===== src/rtl/coef_bank_reader.sv =====
// coef_bank_reader: walks a base/length window of the coefficient bank (wrapping at BANK_DEPTH)
// and streams the entries on valid/ready. Optional macro COEF_READ_WRAP_EN: re-run the window while loop=1.
module coef_bank_reader #(
    parameter int DATA_WIDTH = 8,
    parameter int BANK_DEPTH = 8,
    parameter int SEL_WIDTH  = 3
) (
    input  logic                  clk,
    input  logic                  reset,
    input  logic                  start,
    input  logic [SEL_WIDTH-1:0]  base_sel,
    input  logic [SEL_WIDTH:0]    count,
    input  logic                  loop,
    output logic [SEL_WIDTH-1:0]  rd_sel,
    input  logic [DATA_WIDTH-1:0] bank_data,
    output logic [DATA_WIDTH-1:0] out_data,
    output logic                  out_valid,
    input  logic                  out_ready,
    output logic                  out_last,
    output logic                  busy,
    output logic                  done
);

    typedef enum logic [1:0] {IDLE, STREAM, DONE} state_t;

    localparam logic [SEL_WIDTH:0]   DEPTH_L = (SEL_WIDTH+1)'(BANK_DEPTH);
    localparam logic [SEL_WIDTH:0]   ONE_L   = (SEL_WIDTH+1)'(1);
    localparam logic [SEL_WIDTH-1:0] SEL_MAX = SEL_WIDTH'(BANK_DEPTH - 1);

    state_t                  state_q;
    logic [SEL_WIDTH-1:0]    rd_sel_q;
    logic [DATA_WIDTH-1:0]   out_data_q;
    logic                    out_valid_q;
    logic                    out_last_q;
    logic                    done_q;
    logic [SEL_WIDTH:0]      len_q;
    logic [SEL_WIDTH:0]      issued_q;

    logic                    handshake_d;
    logic                    wrap_restart_d;
    logic                    finish_d;
    logic [SEL_WIDTH:0]      issued_eff_d;
    logic                    load_d;
    logic                    last_load_d;
    logic [SEL_WIDTH-1:0]    rd_sel_inc_d;
    logic [SEL_WIDTH:0]      len_d;

    assign handshake_d = out_valid_q && out_ready;

`ifdef COEF_READ_WRAP_EN
    logic [SEL_WIDTH-1:0] base_q;
    assign wrap_restart_d = handshake_d && out_last_q && loop;
`else
    logic loop_unused;
    assign loop_unused    = loop;
    assign wrap_restart_d = 1'b0;
`endif

    // A wrap restart counts as issue index 0 so the next pass loads on the same edge (no bubble).
    assign finish_d     = handshake_d && out_last_q && !wrap_restart_d;
    assign issued_eff_d = wrap_restart_d ? '0 : issued_q;
    assign load_d       = (issued_eff_d < len_q) && (!out_valid_q || out_ready);
    assign last_load_d  = (issued_eff_d + ONE_L) == len_q;
    assign rd_sel_inc_d = (rd_sel_q == SEL_MAX) ? '0 : rd_sel_q + 1'b1;
    assign len_d        = (count > DEPTH_L) ? DEPTH_L : count;

    always_ff @(posedge clk) begin
        if (reset) begin
            state_q     <= IDLE;
            rd_sel_q    <= '0;
            out_data_q  <= '0;
            out_valid_q <= 1'b0;
            out_last_q  <= 1'b0;
            done_q      <= 1'b0;
            len_q       <= '0;
            issued_q    <= '0;
`ifdef COEF_READ_WRAP_EN
            base_q      <= '0;
`endif
        end else begin
            done_q <= 1'b0;
            unique case (state_q)
                IDLE: begin
                    if (start) begin
                        len_q    <= len_d;
                        issued_q <= '0;
                        rd_sel_q <= base_sel;
`ifdef COEF_READ_WRAP_EN
                        base_q   <= base_sel;
`endif
                        state_q  <= (len_d == '0) ? DONE : STREAM;
                    end
                end
                STREAM: begin
                    if (finish_d) begin
                        out_valid_q <= 1'b0;
                        out_last_q  <= 1'b0;
                        state_q     <= DONE;
                    end else if (load_d) begin
                        out_data_q  <= bank_data;
                        out_valid_q <= 1'b1;
                        out_last_q  <= last_load_d;
                        issued_q    <= issued_eff_d + ONE_L;
`ifdef COEF_READ_WRAP_EN
                        // Park on the window base after the final fetch so a looped pass can start at once.
                        rd_sel_q    <= last_load_d ? base_q : rd_sel_inc_d;
`else
                        rd_sel_q    <= rd_sel_inc_d;
`endif
                    end else if (handshake_d) begin
                        out_valid_q <= 1'b0;
                        out_last_q  <= 1'b0;
                    end
                end
                DONE: begin
                    done_q  <= 1'b1;
                    state_q <= IDLE;
                end
                default: state_q <= IDLE;
            endcase
        end
    end

    assign rd_sel    = rd_sel_q;
    assign out_data  = out_data_q;
    assign out_valid = out_valid_q;
    assign out_last  = out_last_q;
    assign busy      = (state_q != IDLE);
    assign done      = done_q;

endmodule

===== config.mk =====
export PLATFORM = asap7
export DESIGN_NAME = coef_bank_reader
export DESIGN_NICKNAME = d
export VERILOG_FILES = /design/src/rtl/coef_bank_reader.sv
export SDC_FILE = /design/constraint.sdc
export NUM_CORES = 1
export LEC_CHECK = 0
export BUFFER_PORTS_ARGS = -buffer_cell BUFx2_ASAP7_75t_R
export CELL_PAD_IN_SITES_DETAIL_PLACEMENT = 0
export CELL_PAD_IN_SITES_GLOBAL_PLACEMENT = 1
export CORE_MARGIN = 0.5
export CORE_UTILIZATION = 41
export CORNER = BC
export CTS_CLUSTER_DIAMETER = 40
export DETAILED_ROUTE_END_ITERATION = 8
export GPL_TIMING_DRIVEN = 0
export PLACE_DENSITY_LB_ADDON = 0.25
export SYNTH_ARGS = -nofsm -noshare
export SYNTH_HDL_FRONTEND = slang
export SYNTH_SLANG_ARGS = --single-unit

===== constraint.sdc =====
# times in ps, capacitances in fF
create_clock -name clk -period 290 [get_ports clk]
set_clock_uncertainty 10 [all_clocks]
set_input_delay 43.5 -clock clk [delete_from_list [all_inputs] [get_ports clk]]
set_output_delay 43.5 -clock clk [all_outputs]
set_load 1 [all_outputs]

==> results of run 1 <==
-- metrics by stage --
step	worst slack [ps]	hold slack (ps)	power, mW	instances	cell area (um^2)
3_3_place_gp	60.5	38.1	0.236	250	23.8
4_1_cts	60.6	1.14	0.295	254	24.1
3_5_place_dp	57.6	39.5	0.237	250	23.8
6_report	59.7	1.89	0.293	254	24.1
2_1_floorplan	74.9	28.2	0.216	167	19.9
5_1_grt	52.6	0.954	0.302	254	24.1
-- state kept, by name, indices dropped and copies added, names as in the netlist --
name / count
out_data: 8
issued_q: 4
len_q: 4
rd_sel: 3
state_q: 2
done: 1
out_last: 1
out_valid: 1
-- cells in the final DEF, fill, tap and decap left out, types with 5 or more instances in the layout --
cell,Yosys,routed
AO21x1_ASAP7_75t_R,10,10
DFFHQNx1_ASAP7_75t_R,24,24
NAND2x1_ASAP7_75t_R,7,7
AND4x1_ASAP7_75t_R,5,5
BUFx2_ASAP7_75t_R,4,40
INVx1_ASAP7_75t_R,25,25
OA21x2_ASAP7_75t_R,11,11
OA211x2_ASAP7_75t_R,12,12
OR3x1_ASAP7_75t_R,6,6
AND2x2_ASAP7_75t_R,8,8
NOR2x1_ASAP7_75t_R,10,10
OR2x2_ASAP7_75t_R,9,9
AND3x1_ASAP7_75t_R,13,13
-- cell families (layout without fill, tap and decap cells) --
kind of cell | Yosys count | in the layout | synth area share [%]
simple gates | 62 | 62 | 29.0
buf+inv | 34 | 71 | 9.53
compound gates | 44 | 44 | 23.9
flops | 24 | 24 | 35.2
xor+xnor | 3 | 3 | 2.42
-- layer usage --
layer	share of wire, %	vias up	wire length, um	GRT usage, %
M5	2.9	0	11	2.31
M6	0	0	0	0
M4	8.4	14	32	1.93
M2	41	792	156	18.6
M3	48	80	183	17.3
M7	0	-	0	0
M1	-	639	-	-
-- worst max path at each step --
stage / from / to / slack (ps) / cells past startpoint
final: state_q[1] / issued_q[2] / 60 / 7
after global routing: state_q[1] / issued_q[2] / 53 / 7
after CTS: state_q[1] / issued_q[2] / 61 / 7
after detailed placement: state_q[1] / issued_q[2] / 58 / 7
after global placement: state_q[1] / issued_q[2] / 60 / 7
after floorplan: state_q[1] / issued_q[2] / 75 / 7
-- power by group through the flow --
stage	combinational (mW)	clock (mW)	sequential (mW)
6_report	0.0866	0.0618	0.145
5_1_grt	0.0906	0.0656	0.146
4_1_cts	0.0870	0.0626	0.145
3_5_place_dp	0.0867	0	0.150
3_3_place_gp	0.0858	0	0.150
2_1_floorplan	0.0665	0	0.149
-- layout make-up --
class | count | share of cell area, %
clock buffer | 4 | 1.39
inverter | 27 | 5.08
sequential | 24 | 29.1
multi-input combinational | 109 | 45.6
tap | 50 | 6.05
timing repair buffer | 33 | 9.99
buffer | 7 | 2.78
==> key figures, run 1 <==
GRT
  • Total global routing track utilization: 8.36%
  • Number of global-route vias before repair: 1512
  • Total global routing overflow: 0
  • Pin count of the biggest net entering global routing: 14
  • Global-route wire length before repair: 637 um

Pwr
  • Clock share of power: 21.0%
  • Sequential cell fraction of total power: 49.4%
  • Cell internal pwr: 204 uW
  • Worst supply voltage drop on vdd: 2350 uV
  • Share of total power in combinational logic: 29.5%
  • PD cells: 12200 mW/mm^2
  • Power dissipated by switching net loads: 89.2 uW
  • Switching power share of the total: 30.4%
  • Leakage power: 15.9 nW

STA
  • Highest clock rate: 4340 MHz
  • Fin crit period: 230 ps
  • Slew headroom: 82.9%
  • Worst-Margin Slew: 54.9 ps
  • Setup TNS Final: 0 ps
  • Final Hold Fails: 0
  • Unrepaired setup endpoints after global routing: false
  • Final worst-path cycle share: 79.4%
  • Max Slew Vio Count: 0
  • Endpoints failing setup: 0

Die
  • Chip height: 7.96 um
  • Core Footprint: 46.7 um^2
  • Die area: 63.4 um^2
  • IO Count: 35
  • Row cnt: 25
  • Die width: 7.96 um
  • Effective utilization at floorplan: 42.6%

Finish
  • Sequential cell area: 7.00 um^2
  • Fill cell instance count of the final layout: 263
  • Nets@finish: 225
  • Share of final-layout standard cells stronger than drive strength 1: 45.6%
  • Layout overhead on the synthesized area: 21.1%
  • ANT cells: 0
  • Post-route core utilization: 51.6%
  • Area taken by multi-input logic gates: 11.0 um^2

Synth
  • Most instantiated flip-flop cell in the synthesis netlist: DFFHQNx1_ASAP7_75t_R
  • Share of Yosys cell area claimed by the top area cell type: 35.2%
  • Top cells by count, synth: 25 x INVx1_ASAP7_75t_R, 24 x DFFHQNx1_ASAP7_75t_R, 13 x AND3x1_ASAP7_75t_R
  • Sequential fraction of the synthesis area: 35.2%
  • Netlist area before placement: 19.9 um^2
  • Number of synthesized register bits: 24
  • Count of unique library cells instantiated by Yosys: 29
  • Syn_nets: 187
  • Top cell type by total area after synthesis: DFFHQNx1_ASAP7_75t_R
  • Synthesized instance count: 167
  • Area contributors post-synth: DFFHQNx1_ASAP7_75t_R 35%, OA211x2_ASAP7_75t_R 7.0%, AND3x1_ASAP7_75t_R 5.7%
  • Mean instance size in the synthesized netlist: 0.119 um^2
  • Total of warnings raised by yosys: 1
  • FFs w/ async S/R, synth: 0%
  • Most frequent cell after synthesis: INVx1_ASAP7_75t_R

Worst hold path
  • Min-delay src: reset
  • Class of the tightest hold or removal check: in -> reg
  • Worst hold path stage count: 2
  • Sink of the worst hold path: out_valid

Detailed routing
  • Residual DRC count: 0
  • Per-cell routed wire length: 1.51 um
  • Number of antenna-violating nets in the routed design: 0
  • Pre-antenna DRT Iters: 2
  • 1st-iter DRT viols: 30
  • Post-Route WL: 383 um
  • Routed via count: 1525
  • Vias per Instance: 6.00

Clock network
  • Clock Pin Slew Worst Setup and Hold Paths: 32 ps
  • TritonCTS buffer count: 3
  • Number of cells upsized or downsized after cts: 0
  • Buffer count from post-CTS setup fixing: 0
  • Root Driver: BUFx2_ASAP7_75t_R
  • Number of clock sinks: 24
  • Clock insertion delay at the later pin of the skew report: 37 ps
  • Number of buffers inserted for hold repair after clock tree synthesis: 0
  • Clock tree from TritonCTS: built
  • Maximum level of the CTS H-tree: 1
  • Maximum clock insertion buffer count: 2

Run status
  • Outcome: complete, no violations

Worst setup path
  • Setup CP Type: reg -> reg
  • Worst reg2reg endpoint: issued_q[2]
  • Buf/Inv on CP: 2
  • Path depth of the worst reg2reg path: 7
  • Data required time of the critical path: 312 ps
  • Critical Path Start Type: register
  • Biggest cell delay along the critical path: 61 ps
  • Element type at the critical path end: register
  • Critical path's slowest cell: DFFHQNx1_ASAP7_75t_R
  • CP Data Arrival Time: 252 ps
  • Family with the most delay on the worst path: simple AND/OR/NAND/NOR gates
  • Worst R2R Setup Slack: 60 ps
  • Cell breakdown of the critical path: INVx3 -> NOR2x1 -> AND2x2 -> AND3x2 -> BUFx6f -> AND3x1 -> OA21x2
  • Maximum fanout count along the critical path: 10
  • Worst R2R Start: state_q[1]

Placed design
  • Final estimated routing congestion in global placement: 0.508
  • Final HPWL from detailed placement: 305 um
  • Buffers added on ports: 33

Run
  • Number of maximum-capacitance violations: 0
Note: power is estimated with default switching activity, not from simulation.
==> run 2, diff against run 1 <==
ABC_AREA = 1   (was default)
CORE_UTILIZATION = 43   (was 41)
clock period = 240 ps   (was 290 ps; I/O delays follow)
==> run 2 against run 1 <==
Critical path depth did not move. Power rose by 35%. Combinational power rose by 62%. Clock power rose by 20%. Non-clock buffer count did not move. Design area rose by 9.5%. Routed wire length fell by 4.7%. Count of clock-buffer cells in the layout did not move. Area after synthesis rose by 10%. Final cell count rose by 4.7%. Register-to-register slack got worse by 36 ps.
==> key figures, run 2 <==
GRT
  • Total global routing track utilization: 7.42%
  • Total global routing overflow: 0
  • Number of global-route vias before repair: 1557
  • Global-route wire length before repair: 628 um
  • Pin count of the biggest net entering global routing: 14

STA
  • Max Slew Vio Count: 0
  • Unrepaired setup endpoints after global routing: false
  • Endpoints failing setup: 0
  • Setup TNS Final: 0 ps
  • Highest clock rate: 4630 MHz
  • Fin crit period: 216 ps
  • Final Hold Fails: 0
  • Slew headroom: 74.8%
  • Final worst-path cycle share: 90.1%
  • Worst-Margin Slew: 80.7 ps

Synth
  • Netlist area before placement: 22.0 um^2
  • Syn_nets: 195
  • Area contributors post-synth: DFFHQNx1_ASAP7_75t_R 32%, OAI21x1_ASAP7_75t_R 8.5%, AOI21x1_ASAP7_75t_R 7.4%
  • Share of Yosys cell area claimed by the top area cell type: 31.9%
  • Synthesized instance count: 175
  • Number of synthesized register bits: 24
  • Top cells by count, synth: 24 x DFFHQNx1_ASAP7_75t_R, 24 x INVx1_ASAP7_75t_R, 18 x NAND2x1_ASAP7_75t_R
  • Top cell type by total area after synthesis: DFFHQNx1_ASAP7_75t_R
  • Mean instance size in the synthesized netlist: 0.126 um^2
  • Count of unique library cells instantiated by Yosys: 28
  • Total of warnings raised by yosys: 1
  • FFs w/ async S/R, synth: 0%
  • Sequential fraction of the synthesis area: 31.9%
  • Most instantiated flip-flop cell in the synthesis netlist: DFFHQNx1_ASAP7_75t_R

Worst setup path
  • Worst R2R Setup Slack: 24 ps
  • Worst setup path start: state_q[1]
  • Path depth of the worst reg2reg path: 7
  • Biggest cell delay along the critical path: 55 ps
  • Element type at the critical path end: register
  • Setup CP Type: reg -> reg
  • CP Data Arrival Time: 233 ps
  • Cell breakdown of the critical path: NAND2x2 -> INVx3 -> OA21x2 -> NAND3x2 -> BUFx6f -> NAND3x1 -> AOI21x1
  • Critical Path Start Type: register
  • Worst R2R Start: state_q[1]
  • Maximum fanout count along the critical path: 10
  • Worst reg2reg endpoint: rd_sel[1]
  • Critical path's slowest cell: DFFHQNx1_ASAP7_75t_R
  • Data required time of the critical path: 257 ps

Detailed routing
  • Per-cell routed wire length: 1.37 um
  • Post-Route WL: 365 um
  • Residual DRC count: 0
  • Routed via count: 1463
  • Pre-antenna DRT Iters: 2
  • 1st-iter DRT viols: 2
  • Number of antenna-violating nets in the routed design: 0
  • Vias per Instance: 5.50

Die
  • Die area: 66.4 um^2
  • Chip height: 8.15 um
  • Row cnt: 26
  • Core Footprint: 49.7 um^2
  • Effective utilization at floorplan: 44.2%
  • IO Count: 35
  • Die width: 8.15 um

Clock network
  • Maximum clock insertion buffer count: 2
  • Number of clock sinks: 24
  • Maximum level of the CTS H-tree: 1
  • TritonCTS buffer count: 3
  • Clock tree from TritonCTS: built
  • Root Driver: BUFx2_ASAP7_75t_R
  • Buffer count from post-CTS setup fixing: 0
  • Clock Pin Slew Worst Setup and Hold Paths: 31 ps
  • Clock insertion delay at the later pin of the skew report: 36 ps

Finish
  • Share of final-layout standard cells stronger than drive strength 1: 38.8%
  • Layout overhead on the synthesized area: 20.0%
  • Flip-flop count of the largest register after layout: 8
  • Most common library cell in the layout ignoring fill and taps: BUFx2_ASAP7_75t_R
  • Top library cells by usage in the layout, fill and taps aside: 40 x BUFx2_ASAP7_75t_R, 24 x INVx1_ASAP7_75t_R, 24 x DFFHQNx1_ASAP7_75t_R
  • ANT cells: 0
  • Post-route core utilization: 53.1%
  • Fill cell instance count of the final layout: 262
  • Nets@finish: 235

Placed design
  • Final HPWL from detailed placement: 300 um
  • Buffers added on ports: 32
  • Final estimated routing congestion in global placement: 0.513

Worst hold path
  • Min-delay src: bank_data[1]
  • Worst hold path stage count: 3
  • Class of the tightest hold or removal check: in -> reg
  • Sink of the worst hold path: out_data[1]

Run
  • Number of maximum-capacitance violations: 0

Run status
  • Outcome: complete, no violations

Pwr
  • Total power: 395 uW
  • PD cells: 15000 mW/mm^2
  • Worst supply voltage drop on vdd: 2620 uV
  • Leakage power: 15.8 nW
[run 2: cell types whose count changed after synthesis, sizes merged, moves of 9 or more]
cell   delta
AND3     -10
OR2       -9
OA21     -10
NAND2    +14
OAI21    +13
AOI21    +11
OA211    -12
[run 2: stage by stage]
stage / hold slack (ps) / setup WS (ps) / instances / area, um^2
floorplan: 25.1 / 39.4 / 175 / 22.0
global placement: 25.9 / 26.1 / 259 / 25.8
detailed placement: 26.3 / 23.4 / 259 / 25.8
CTS: 0.0594 / 25.7 / 265 / 26.3
global route: 0.171 / 17.5 / 266 / 26.4
finish: 0.600 / 23.8 / 266 / 26.4
[run 2: per-layer routing]
layer  up-vias  routed length [um]  global-route usage (%)
M7           -                   0                       0
M6           0                   0                       0
M5           0                  14                    2.80
M4          25                  20                    2.42
M3          60                 190                    15.4
M2         752                 140                    15.4
M1         626                   -                       -
[run 2: report_power, final]
part | switching [mW] | internal (mW)
Combinational | 0.0776 | 0.0625
Sequential | 0.0112 | 0.169
Clock | 0.0469 | 0.0271
Total | 0.136 | 0.259
[run 2: critical path: cells and delay by family, from the launching register on]
| kind | cells | cell delay (ps) |
|---|---|---|
| buffers and inverters | 2 | 39 |
| AO/OA/AOI/OAI | 2 | 30 |
| flip-flops | 1 | 55 |
| AND/OR/NAND/NOR | 3 | 64 |
[run 2: cells by family after synthesis]
kind of cell	share of synthesized area [%]
compound gates	22.8
flops	31.9
simple gates	28.3
buf+inv	9.75
xor+xnor	7.30
[run 2: final cells by class]
class	count	area, um^2	area share, %
multi-input combinational	113	12.8	48.6
timing repair buffer	35	2.55	9.67
buffer	5	0.467	1.77
inverter	33	1.68	6.36
sequential	24	7.00	26.5
clock buffer	4	0.335	1.27
tap	52	1.52	5.75
[run 2: timing repair]
action                                 CTS  global route
resized for setup                        0             0
hold buffers                             2             1
endpoints found under the hold margin    2             1
[run 2: how the worst max path moves through the flow]
stage                   to  slack (ps)  cells after the start
3_5_place_dp     rd_sel[0]          23                      9
4_1_cts        issued_q[3]          26                      8
5_1_grt        issued_q[3]          18                      8
3_3_place_gp     rd_sel[0]          26                      9
2_1_floorplan    rd_sel[0]          39                      9
6_report         rd_sel[1]          24                      7
==> run 3, diff against run 2 <==
clock period = 220 ps   (was 240 ps; I/O delays follow)
==> run 3 against run 2 <==
Sequential share of layout area is 0.62 points lower. Design area increased by 2.6%. Combinational power up 14%. Via count grew 2.3%. Clock power up 10%. Routed wire length rose by 2.2%. Maximum frequency rose by 0.41%.
==> key figures, run 3 (same netlist as run 2, synthesis figures left out) <==
Finish
  • Nets@finish: 243
  • Flip-flop count of the largest register after layout: 8
  • Non-Filler Cell Area, Final: 27.1 um^2
  • Post-route core utilization: 54.5%
  • ANT cells: 0
  • Most common library cell in the layout ignoring fill and taps: BUFx2_ASAP7_75t_R
  • Fill cell instance count of the final layout: 256
  • Number of non-filler instances in the completed layout: 274
  • Top library cells by usage in the layout, fill and taps aside: 46 x BUFx2_ASAP7_75t_R, 24 x INVx1_ASAP7_75t_R, 23 x DFFHQNx1_ASAP7_75t_R
  • Layout overhead on the synthesized area: 23.2%
  • Share of final-layout standard cells stronger than drive strength 1: 41.4%

Worst setup path
  • Element type at the critical path end: register
  • Biggest cell delay along the critical path: 51 ps
  • CP Data Arrival Time: 233 ps
  • Cell breakdown of the critical path: INVx2 -> NAND2x2 -> INVx3 -> OA21x2 -> NAND3x2 -> BUFx6f -> NAND3x1 -> AOI21x1
  • Maximum fanout count along the critical path: 10
  • Critical Path Start Type: register
  • Data required time of the critical path: 237 ps
  • Setup CP Type: reg -> reg
  • Worst reg2reg endpoint: rd_sel[1]
  • Worst R2R Start: state_q[0]
  • Path depth of the worst reg2reg path: 8
  • Worst R2R Setup Slack: 5 ps
  • Critical path's slowest cell: DFFHQNx1_ASAP7_75t_R

Placed design
  • Final HPWL from detailed placement: 300 um
  • Buffers added on ports: 32
  • Post-DP Area: 25.8 um^2
  • Final estimated routing congestion in global placement: 0.513
  • Total placed cells including tap cells: 259

Detailed routing
  • Post-Route WL: 373 um
  • 1st-iter DRT viols: 9
  • Per-cell routed wire length: 1.36 um
  • Residual DRC count: 0
  • Routed via count: 1497
  • Vias per Instance: 5.46
  • Number of antenna-violating nets in the routed design: 0
  • Pre-antenna DRT Iters: 3

Clock network
  • Clock tree from TritonCTS: built
  • TritonCTS buffer count: 3
  • Maximum level of the CTS H-tree: 1
  • Number of clock sinks: 24
  • Clock insertion delay at the later pin of the skew report: 37 ps
  • Root Driver: BUFx2_ASAP7_75t_R
  • Clock Pin Slew Worst Setup and Hold Paths: 30 ps
  • Maximum clock insertion buffer count: 2

STA
  • Setup TNS Final: 0 ps
  • Worst-Margin Slew: 53.7 ps
  • Max Slew Vio Count: 0
  • Highest clock rate: 4650 MHz
  • Final Hold Fails: 0
  • Unrepaired setup endpoints after global routing: false
  • Fin crit period: 215 ps
  • Final worst-path cycle share: 97.9%
  • Slew headroom: 83.2%
  • Hold Worst Slack: 5.18 ps
  • Endpoints failing setup: 0

GRT
  • Total global routing track utilization: 7.46%
  • Layer carrying the most global-route usage: M3
  • Pin count of the biggest net entering global routing: 14
  • Total global routing overflow: 0
  • M3 layer usage reported by global route: 15.7%
  • M2 routing resource usage after global routing: 15.6%
  • Number of global-route vias before repair: 1589
  • Global-route track usage on M4: 2.18%
  • Global-route wire length before repair: 632 um

Pwr
  • PD cells: 16200 mW/mm^2
  • Leakage power: 16.2 nW
  • Worst supply voltage drop on vdd: 3160 uV

Die
  • Die width: 8.15 um
  • Effective utilization at floorplan: 44.2%
  • Die area: 66.4 um^2
  • Chip height: 8.15 um
  • Row cnt: 26
  • Core Footprint: 49.7 um^2
  • IO Count: 35

Run status
  • Outcome: complete, no violations

Run
  • Number of maximum-capacitance violations: 0

Worst hold path
  • Worst hold path stage count: 3
  • Min-delay src: start
  • Class of the tightest hold or removal check: in -> reg
  • Sink of the worst hold path: issued_q[3]
## run 3: worst max-delay path by stage
stage | startpoint | endpoint | slack [ps] | cells after the start
final | state_q[0] | rd_sel[1] | 5 | 8
after global routing | state_q[0] | rd_sel[1] | 0.4 | 8
after global placement | issued_q[2] | rd_sel[0] | 6 | 9
after CTS | issued_q[2] | issued_q[3] | 6 | 8
after detailed placement | issued_q[2] | rd_sel[0] | 3 | 9
after floorplan | issued_q[2] | rd_sel[0] | 19 | 9
## run 3: critical path: cells and delay by family (launching register included)
family | cells | cell delay, ps
and+or+nand+nor | 3 | 55
DFF | 1 | 51
buffers and inverters | 3 | 50
AOI/OAI and AO/OA | 2 | 30
## run 3: metal layers
metal  up-vias  wire, um
M7           -         0
M6           0         0
M5           0        16
M4          24        21
M3          62       193
M2         769       142
M1         642         -
## run 3: final cells by class
cell class,instances,area [um^2],area share (%)
Buffer,5,0.467,1.72
Sequential cell,24,7.01,25.9
Tap cell,52,1.52,5.60
Timing Repair Buffer,43,3.22,11.9
Clock buffer,4,0.335,1.24
Inverter,33,1.68,6.20
Multi-Input combinational cell,113,12.8,47.4
## run 3: metrics by stage
stage               power (mW)  setup WS [ps]
floorplan                0.327           19.4
global placement         0.354           6.15
detailed placement       0.356           3.43
CTS                      0.436           5.71
global route             0.450          0.447
finish                   0.438           4.72
## run 3: repair_timing
action / in CTS / in global routing
resized for setup: 0 / 1
endpoints found under the hold margin: 11 / 0
hold buffers: 9 / 0
endpoints found under the setup margin: 0 / 2
setup buffers: 0 / 2
## run 3: report_power, final
part           leakage (nW)  switching [mW]  internal, mW  total (mW)
registers              3.96          0.0122         0.185       0.197
clock network         0.217          0.0519        0.0296      0.0816
logic                  12.1          0.0862        0.0733       0.159
